[src/rtl/pipe_perf_pkg.sv]
// Shared state encoding, read-select codes and default sizing for the pipeline
// performance monitor.
package pipe_perf_pkg;

  localparam int unsigned DEF_CNT_W       = 32;
  localparam int unsigned DEF_CYCLE_LIMIT = 30;
  localparam int unsigned DEF_HANG_N      = 8;

  typedef enum logic [1:0] {
    ST_IDLE = 2'd0,
    ST_RUN  = 2'd1,
    ST_DONE = 2'd2
  } state_e;

  typedef enum logic [1:0] {
    SEL_CYCLES  = 2'd0,
    SEL_STALLS  = 2'd1,
    SEL_FLUSHES = 2'd2,
    SEL_RETIRED = 2'd3
  } rd_sel_e;

endpackage

[src/rtl/perf_sat_counter.sv]
// Event counter with enable and synchronous clear that sticks at all-ones
// instead of wrapping.
module perf_sat_counter #(
  parameter int unsigned W = 32
) (
  input  logic         clk_i,
  input  logic         clr_i,
  input  logic         en_i,
  output logic [W-1:0] cnt_o
);

  logic [W-1:0] cnt_q, cnt_d;

  always_comb begin
    cnt_d = cnt_q;
    if (en_i && (cnt_q != '1)) begin
      cnt_d = cnt_q + W'(1);
    end
  end

  always_ff @(posedge clk_i) begin
    if (clr_i) begin
      cnt_q <= '0;
    end else begin
      cnt_q <= cnt_d;
    end
  end

  assign cnt_o = cnt_q;

endmodule

[src/rtl/pipe_perf_monitor.sv]
// Counts cycles, stalls, flushes and retirements of a pipelined CPU, stops after a
// fixed run length or when the PC sits still, and serves one-cycle-latency reads.
module pipe_perf_monitor
  import pipe_perf_pkg::*;
#(
  parameter int unsigned CNT_W       = DEF_CNT_W,
  parameter int unsigned CYCLE_LIMIT = DEF_CYCLE_LIMIT,
  parameter int unsigned HANG_N      = DEF_HANG_N
) (
  input  logic             clk_i,
  input  logic             rst_i,
  input  logic             start_i,
  input  logic             stall_i,
  input  logic             flush_i,
  input  logic             retire_i,
  input  logic [31:0]      pc_i,
  input  logic             rd_req_i,
  input  logic [1:0]       rd_sel_i,
  output logic             rd_valid_o,
  output logic [CNT_W-1:0] rd_data_o,
  output logic             running_o,
  output logic             done_o,
  output logic             hang_o
);

  localparam int unsigned HANG_W = $clog2(HANG_N + 1);

  state_e            state_q, state_d;
  logic [HANG_W-1:0] hangCnt_q, hangCnt_d;
  logic [31:0]       pcPrev_q, pcPrev_d;
  logic              hangFlag_q, hangFlag_d;
  logic              rdValid_q;
  logic [CNT_W-1:0]  rdData_q, rdData_d;

  logic              counting;
  logic              hangHit;
  logic              limitHit;
  logic [CNT_W-1:0]  cycleCnt, stallCnt, flushCnt, retireCnt;
  logic [CNT_W-1:0]  cycleNext;

  assign counting = (state_q == ST_RUN) && start_i;

  perf_sat_counter #(.W(CNT_W)) uCycleCnt (
    .clk_i (clk_i),
    .clr_i (rst_i),
    .en_i  (counting),
    .cnt_o (cycleCnt)
  );

  perf_sat_counter #(.W(CNT_W)) uStallCnt (
    .clk_i (clk_i),
    .clr_i (rst_i),
    .en_i  (counting && stall_i),
    .cnt_o (stallCnt)
  );

  perf_sat_counter #(.W(CNT_W)) uFlushCnt (
    .clk_i (clk_i),
    .clr_i (rst_i),
    .en_i  (counting && flush_i),
    .cnt_o (flushCnt)
  );

  perf_sat_counter #(.W(CNT_W)) uRetireCnt (
    .clk_i (clk_i),
    .clr_i (rst_i),
    .en_i  (counting && retire_i),
    .cnt_o (retireCnt)
  );

  // The limit compare is done wide so a narrow, saturated counter can never alias CYCLE_LIMIT.
  assign cycleNext = (cycleCnt == '1) ? cycleCnt : cycleCnt + CNT_W'(1);
  assign limitHit  = counting && (64'(cycleNext) == 64'(CYCLE_LIMIT));

  always_comb begin
    hangCnt_d = hangCnt_q;
    pcPrev_d  = pcPrev_q;
    hangHit   = 1'b0;
    if (counting) begin
      pcPrev_d = pc_i;
      if (!stall_i && (pc_i == pcPrev_q)) begin
        hangCnt_d = hangCnt_q + HANG_W'(1);
        hangHit   = (hangCnt_d == HANG_W'(HANG_N));
      end else begin
        hangCnt_d = '0;
      end
    end
  end

  // A hang wins the flag even when the run limit lands on the same edge.
  always_comb begin
    state_d    = state_q;
    hangFlag_d = hangFlag_q;
    case (state_q)
      ST_IDLE: begin
        if (start_i) begin
          state_d = ST_RUN;
        end
      end
      ST_RUN: begin
        if (hangHit || limitHit) begin
          state_d    = ST_DONE;
          hangFlag_d = hangHit;
        end
      end
      ST_DONE: begin
        state_d = ST_DONE;
      end
      default: begin
        state_d = ST_IDLE;
      end
    endcase
  end

  always_comb begin
    rdData_d = '0;
    if (rd_req_i) begin
      case (rd_sel_i)
        SEL_CYCLES:  rdData_d = cycleCnt;
        SEL_STALLS:  rdData_d = stallCnt;
        SEL_FLUSHES: rdData_d = flushCnt;
        SEL_RETIRED: rdData_d = retireCnt;
      endcase
    end
  end

  always_ff @(posedge clk_i) begin
    if (rst_i) begin
      state_q    <= ST_IDLE;
      hangCnt_q  <= '0;
      pcPrev_q   <= '0;
      hangFlag_q <= 1'b0;
      rdValid_q  <= 1'b0;
      rdData_q   <= '0;
    end else begin
      state_q    <= state_d;
      hangCnt_q  <= hangCnt_d;
      pcPrev_q   <= pcPrev_d;
      hangFlag_q <= hangFlag_d;
      rdValid_q  <= rd_req_i;
      rdData_q   <= rdData_d;
    end
  end

  assign rd_valid_o = rdValid_q;
  assign rd_data_o  = rdData_q;
  assign running_o  = (state_q == ST_RUN);
  assign done_o     = (state_q == ST_DONE);
  assign hang_o     = hangFlag_q;

endmodule

[config.mk]
export PLATFORM = ihp-sg13g2
export DESIGN_NAME = pipe_perf_monitor
export DESIGN_NICKNAME = d
export VERILOG_FILES = /design/src/rtl/pipe_perf_pkg.sv /design/src/rtl/perf_sat_counter.sv /design/src/rtl/pipe_perf_monitor.sv
export SDC_FILE = /design/constraint.sdc
export NUM_CORES = 1
export LEC_CHECK = 0
export ABC_CLOCK_PERIOD_IN_PS = 2100
export BUFFER_PORTS_ARGS = -buffer_cell sg13g2_buf_2
export CELL_PAD_IN_SITES_DETAIL_PLACEMENT = 0
export CELL_PAD_IN_SITES_GLOBAL_PLACEMENT = 1
export CORE_AREA = 20 20 232 235
export DETAILED_ROUTE_END_ITERATION = 10
export DIE_AREA = 0 0 252 255
export GPL_TIMING_DRIVEN = 0
export PLACE_DENSITY = 0.72
export SYNTH_ARGS = -nofsm -noshare
export SYNTH_HDL_FRONTEND = slang
export SYNTH_HIERARCHICAL = 1
export SYNTH_SLANG_ARGS = --single-unit
[constraint.sdc]
create_clock -name clk_i -period 2.1 [get_ports clk_i]
set_input_delay 0.105 -clock clk_i [delete_from_list [all_inputs] [get_ports clk_i]]
set_output_delay 0.105 -clock clk_i [all_outputs]
set_load 0.005 [all_outputs]
==> reports/results.ini, run 1 <==
[layout]
nets=1615
layout-drive-gt1-share=0.137
syn2layout_area_growth_pct=24.2
fin_cells=1580
diodes=0
fill_cells=2527

[drt]
drtAntennaViolNets=0
initialDrtViolationCount=487
wl_metal3_mm=19.1
metal4_length_um=950
via_count=9215
vias_per_cell=5.83
wl_metal2_mm=22.7
routed_wl_mm=42.8
avgRoutedWirePerCell_um=27.1
drtPass1Iterations=4
drc=0

[yosys]
synth.cell_area_um2=19900
synth.avg_cell_area_um2=17.4
ys_ff_latch=200
synth_warnings=7
synth_cell_types=34
ys_seq_area_frac=0.493
syn_inst=1144
synth_area_leaders=dfrbpq_1 49%, mux4_1 6.1%, nand2_1 4.5%, a21oi_1 4.2%, o21ai_1 3.6%
ys.flop_type=dfrbpq_1
ys_top_cells_by_count=200 x dfrbpq_1, 123 x nand2_1, 93 x a21oi_1, 80 x o21ai_1, 61 x nor2_1
yosysMostFrequentCell=dfrbpq_1
synth_top_cell_by_area=dfrbpq_1
synth.top_cell.area_share=0.493

[timing]
drv_fanout=1
holdWs_ns=0.0392
finalSetupViolCount=0
final_period_minus_worst_setup_slack_ns=1.94
report.final.slew_viol_count=0
hold_violations=0
slew_headroom=0.825
fin_skew_ns=0.0101
tightest_slew_ns=0.440
fin_crit_sh=0.923
setup_ws_ns=0.162
max_clock_freq_ghz=0.516

[worst_hold_path]
hold_path.class=input port to register
min_from=flush_i
min_path_cells=4
min_to=uFlushCnt/cnt_o[0]

[cts]
clk_latency_ns=0.38
cts_sinks=200
cts-htree-levels=5
numCtsBuffers=49
clk_transition_reported_paths_ns=0.03
cts_root_buf=buf_8
cts_tree=done
cts_buffer_depth=3

[power]
irDropWorstVdd_v=0.0103
power_leakage_nw=1370
p_per_area_nw_per_um2=367

[critical_path]
critPathSlowestCell=dfrbpq_1
path_cells=nand3b_1, buf_4, inv_2, buf_8, and2_1, nand2_2, nor4_2, buf_4, nand4_1, buf_2, or3_2, a21oi_1
cpMostUsedCell=buf_4
cp.required_ns=2.35
path_class=register to register
rr_worst_depth=12
critPathCaptureType=register
path_max_fanout=8
setup.reg_to_reg.worst_slack_ns=0.16
cp_num_buf_inv=5
critical_path.top_delay_family=simple AND/OR/NAND/NOR gates
critPathLaunchType=register
rr_startpoint=state_q[0]
arrival_ns=2.18
critPathMaxStageDelay_ns=0.21
rr_endpoint=uStallCnt/cnt_o[27]

[status]
violations=fanout limit
status=finished with violations

[floorplanning]
fp.dieW_um=252
ios=77
die_y_um=255
fp.coreArea_um2=44800
initial_core_util=0.444
tap_cells=0
die_area_um2=64300
row_count=56

[job]
max_cap_viol_count=0

[grt]
globalRouteTotalUtil=0.0875
grt_overflow=0
antenna_found_initial=0
grt_max_degree=17
grt_pass1_vias=9412
grt_pass1_wl_mm=65.1

[placed_design]
post-dp-hpwl_mm=32.9
globalplace.congestion=0.515
io_buffers=74
pre_cts_ws_ns=-0.512
placedCellCount=1459

==> logic make-up after synthesis <==
logic type      after synthesis  synth area share
other cells                   5           0.00182
buf+inv                     111            0.0405
xor+xnor                     69            0.0504
mux                          32            0.0613
simple gates                527             0.255
flops                       200             0.493
compound gates              200            0.0985
==> where the power goes <==
group	internal (W)	switching (W)
Sequential	0.00519	0.0000162
Clock	0.00227	0.00121
Combinational	0.000176	0.000190
==> flip-flops by register name (all words and copies together), names as in the netlist <==
register / count
uStallCnt/cnt_o: 32
uFlushCnt/cnt_o: 32
pcPrev_q: 32
state_q: 2
rd_data_o: 32
hangCnt_q: 4
uCycleCnt/cnt_o: 32
rd_valid_o: 1
hang_o: 1
uRetireCnt/cnt_o: 32
==> through the flow <==
stage | total power, W | cell area (um^2) | utilization | setup TNS (ns)
after global placement | 0.00556 | 22000 | 0.490 | -12.36
final | 0.00907 | 24700 | 0.551 | 0
after detailed placement | 0.00558 | 22300 | 0.498 | -27.19
after floorplan | 0.00547 | 21300 | - | 0
after global routing | 0.00930 | 24700 | 0.551 | -0.00686
after CTS | 0.00911 | 24600 | 0.549 | 0
==> timing repair <==
item                                    in CTS  in global routing
endpoints found under the setup margin      93                 70
endpoints found under the hold margin       33                  0
setup buffers                               19                 13
hold buffers                                33                  0
pin swaps                                   10                  4
resized for setup                           10                  3
==> layer usage <==
layer / share of wire / global-route usage / up-vias
Metal5: 0.000094 / 0 / -
Metal4: 0.022 / 0 / 2
Metal3: 0.45 / 0.142 / 161
Metal2: 0.53 / 0.216 / 4135
Metal1: - / - / 4917
==> worst max-delay path by stage <==
stage | depth (start not counted) | slack (ns) | end | startpoint
floorplan | 12 | 0.30 | uRetireCnt/cnt_o[27] | state_q[0]
global placement | 12 | -0.41 | uRetireCnt/cnt_o[27] | state_q[0]
detailed placement | 13 | -0.51 | uRetireCnt/cnt_o[24] | state_q[0]
CTS | 7 | 0.009 | uCycleCnt/cnt_o[10] | uCycleCnt/cnt_o[26]
global route | 12 | -0.004 | uRetireCnt/cnt_o[27] | state_q[0]
finish | 12 | 0.16 | uStallCnt/cnt_o[27] | state_q[0]
==> worst register-to-register path, stage delays in order (launching register included) <==
cell and delay, ns:
dfrbpq_1 0.21, nand3b_1 0.10, buf_4 0.12, inv_2 0.08
buf_8 0.11, and2_1 0.13, nand2_2 0.09, nor4_2 0.20
buf_4 0.16, nand4_1 0.20, buf_2 0.17, or3_2 0.17
a21oi_1 0.08
==> cell usage in the layout, fill, tap and decap left out, drive strengths merged, types with 12 or more instances in the layout <==
cell / instances
dlygate4sd3: 33
o21ai: 80
nor3: 36
dfrbpq: 200
nor4: 25
tiehi: 200
nand4: 59
xor2: 47
nor2: 61
nor2b: 14
mux4: 32
xnor2: 22
buf: 252
a21oi: 109
nand2: 123
inv: 67
and2: 59
and3: 12
and4: 12
or3: 50
nand3: 49
==> area by class of cell <==
| class | instances | area (um^2) | area share |
|---|---|---|---|
| multi-input cells | 828 | 9270 | 0.375 |
| clock buffers | 49 | 1500 | 0.0609 |
| clock inverters | 8 | 43.5 | 0.00176 |
| tie cells | 200 | 1450 | 0.0588 |
| plain buffers | 51 | 484 | 0.0196 |
| inverters | 59 | 323 | 0.0131 |
| flip-flops and latches | 200 | 9800 | 0.397 |
| repair buffers | 185 | 1830 | 0.0740 |
Note: power is estimated with default switching activity, not from simulation.
==> run 2, diff against run 1 <==
--- a/config.mk
+++ b/config.mk
@@ -13,7 +13,7 @@
 export DETAILED_ROUTE_END_ITERATION = 10
 export DIE_AREA = 0 0 252 255
 export GPL_TIMING_DRIVEN = 0
-export PLACE_DENSITY = 0.72
+export PLACE_DENSITY = 0.79
 export SYNTH_ARGS = -nofsm -noshare
 export SYNTH_HDL_FRONTEND = slang
 export SYNTH_HIERARCHICAL = 1
==> reports/results.ini, run 2 (synthesis results as in run 1) <==
[status]
status=finished with violations
violations=fanout limit

[power]
power_leakage_nw=1380  ; +0.99%
p_per_area_nw_per_um2=365  ; -0.52%
irDropWorstVdd_v=0.0139  ; +35%

[drt]
via_count=9353  ; +1.5%
initialDrtViolationCount=514  ; +5.5%
drtPass1Iterations=5  ; +1
vias_per_cell=5.91  ; +1.4%
routed_wl_mm=41.3  ; -3.4%
drtAntennaViolNets=0  ; unchanged
drc=0  ; unchanged
avgRoutedWirePerCell_um=26.1  ; -3.5%

[layout]
diodes=0  ; unchanged
final_common_cell=tiehi
most-common-layout-cells=200 x tiehi, 199 x dfrbpq_1, 120 x nand2_1, 102 x buf_1, 93 x a21oi_1
layout-drive-gt1-share=0.140  ; +0.00299
final_area_um2=24700  ; +0.13%
syn2layout_area_growth_pct=24.3
nets=1617  ; +0.12%

[critical_path]
arrival_ns=2.18  ; about the same
critPathLaunchType=register
critPathCaptureType=register
cp.required_ns=2.35  ; about the same
path_class=register to register
path_max_fanout=8  ; unchanged

[floorplanning]
die_area_um2=64300  ; unchanged
ios=77  ; unchanged
fp.coreArea_um2=44800  ; unchanged
die_y_um=255  ; unchanged
row_count=56  ; unchanged
tap_cells=0  ; unchanged
initial_core_util=0.444  ; unchanged
fp.dieW_um=252  ; unchanged

[timing]
setup_ws_ns=0.171  ; +0.00902 ns
hold_violations=0  ; unchanged
drv_fanout=1  ; unchanged
final_period_minus_worst_setup_slack_ns=1.93  ; -0.00902 ns
report.final.slew_viol_count=0  ; unchanged
fin_crit_sh=0.918  ; -0.00430
fin_skew_ns=0.0104  ; +0.000259 ns
max_clock_freq_ghz=0.518  ; +0.47%
fin_tns_setup_ns=0  ; unchanged
rsz0062_at_grt=no
slew_headroom=0.825  ; about the same
finalSetupViolCount=0  ; unchanged
tightest_slew_ns=0.439  ; -0.000544 ns

[cts]
numCtsBuffers=49  ; unchanged
clk_latency_ns=0.38  ; about the same
cts_buffer_depth=3  ; unchanged
clk_transition_reported_paths_ns=0.03  ; about the same
cts_sinks=200  ; unchanged
cts_root_buf=buf_8
cts-htree-levels=5  ; unchanged
cts_tree=done

[grt]
grt_pass1_wl_mm=64.3  ; -1.3%
grt_overflow=0  ; unchanged
grt_max_degree=17  ; unchanged
grt_pass1_vias=9324  ; -0.93%
globalRouteTotalUtil=0.0859  ; -0.00156
antenna_found_initial=0  ; unchanged

[placed_design]
io_buffers=74  ; unchanged
pre_cts_ws_ns=-0.436  ; +0.0758 ns
post-dp-hpwl_mm=31.8  ; -3.3%
globalplace.congestion=0.512  ; -0.54%
dpl_cell_area_um2=22300  ; unchanged

[worst_hold_path]
hold_path.class=input port to register

[job]
max_cap_viol_count=0  ; unchanged

==> run 2: changes by cell type in the layout (fill, tap and decap cells not counted) <==
cell      previous run  this run
dfrbpq_1           200       199
buf_2               85        87
nand2_2              4         3
and2_1              58        57
dfrbpq_2             0         1
nand2_1            119       120
and2_2               1         2
buf_1              104       102
buf_4                9        11
==> run 2: where the power goes <==
part / internal [W] / switching [W]
clock network: 0.00227 / 0.00118
registers: 0.00520 / 0.0000160
logic: 0.000176 / 0.000188
==> run 2: timing repair <==
item / in CTS / in global routing
pin swaps: 9 / 2
gates resized for setup: 10 / 7
endpoints found under the hold margin: 33 / 0
setup endpoints to repair: 90 / 64
setup buffers: 29 / 5
hold buffers: 33 / 0
==> run 2: area by class of cell <==
type,count,area (um^2)
Fill cell,2437,20100
Sequential cell,200,9800
Multi-Input combinational cell,828,9270
Timing Repair Buffer,187,1860
Clock buffer,49,1500
Tie cell,200,1450
Buffer,51,484
Inverter,59,323
Clock inverter,8,43.5
==> run 2: worst max-delay path, cell delays in order, from the launching register on <==
cell and delay [ns]:
dfrbpq_1 0.19, nand3b_1 0.11, buf_4 0.12, inv_2 0.07, buf_8 0.10, and2_2 0.13
nand2_2 0.09, nor4_2 0.23, buf_4 0.17, nand4_1 0.19, buf_2 0.16, or3_2 0.17
a21oi_1 0.07
==> run 2: through the flow <==
stage / power, W / hold WS [ns] / utilization / cells
2_1_floorplan: 0.00547 / 0.210 / - / 1339
3_3_place_gp: 0.00556 / 0.286 / 0.490 / 1413
3_5_place_dp: 0.00558 / 0.293 / 0.498 / 1459
4_1_cts: 0.00907 / 0.0325 / 0.551 / 1578
5_1_grt: 0.00929 / 0.0304 / 0.552 / 1582
6_report: 0.00903 / 0.0502 / 0.552 / 1582
==> run 2: routing by layer <==
layer,wire length [um],track usage,vias up
Metal4,1300,0.00150,5
Metal5,23,0,-
Metal3,18100,0.135,251
Metal1,-,-,4928
Metal2,21900,0.217,4169
==> run 2: final timing paths <==
check                                  from             endpoint  slack (ns)  depth (start not counted)
worst max-delay path             state_q[1]  uStallCnt/cnt_o[27]        0.17                         12
worst min-delay path                  rst_i          pcPrev_q[2]        0.05                          3
worst max register to register   state_q[1]  uStallCnt/cnt_o[27]        0.17                         12
worst min register to register  pcPrev_q[0]          pcPrev_q[0]        0.31                          2
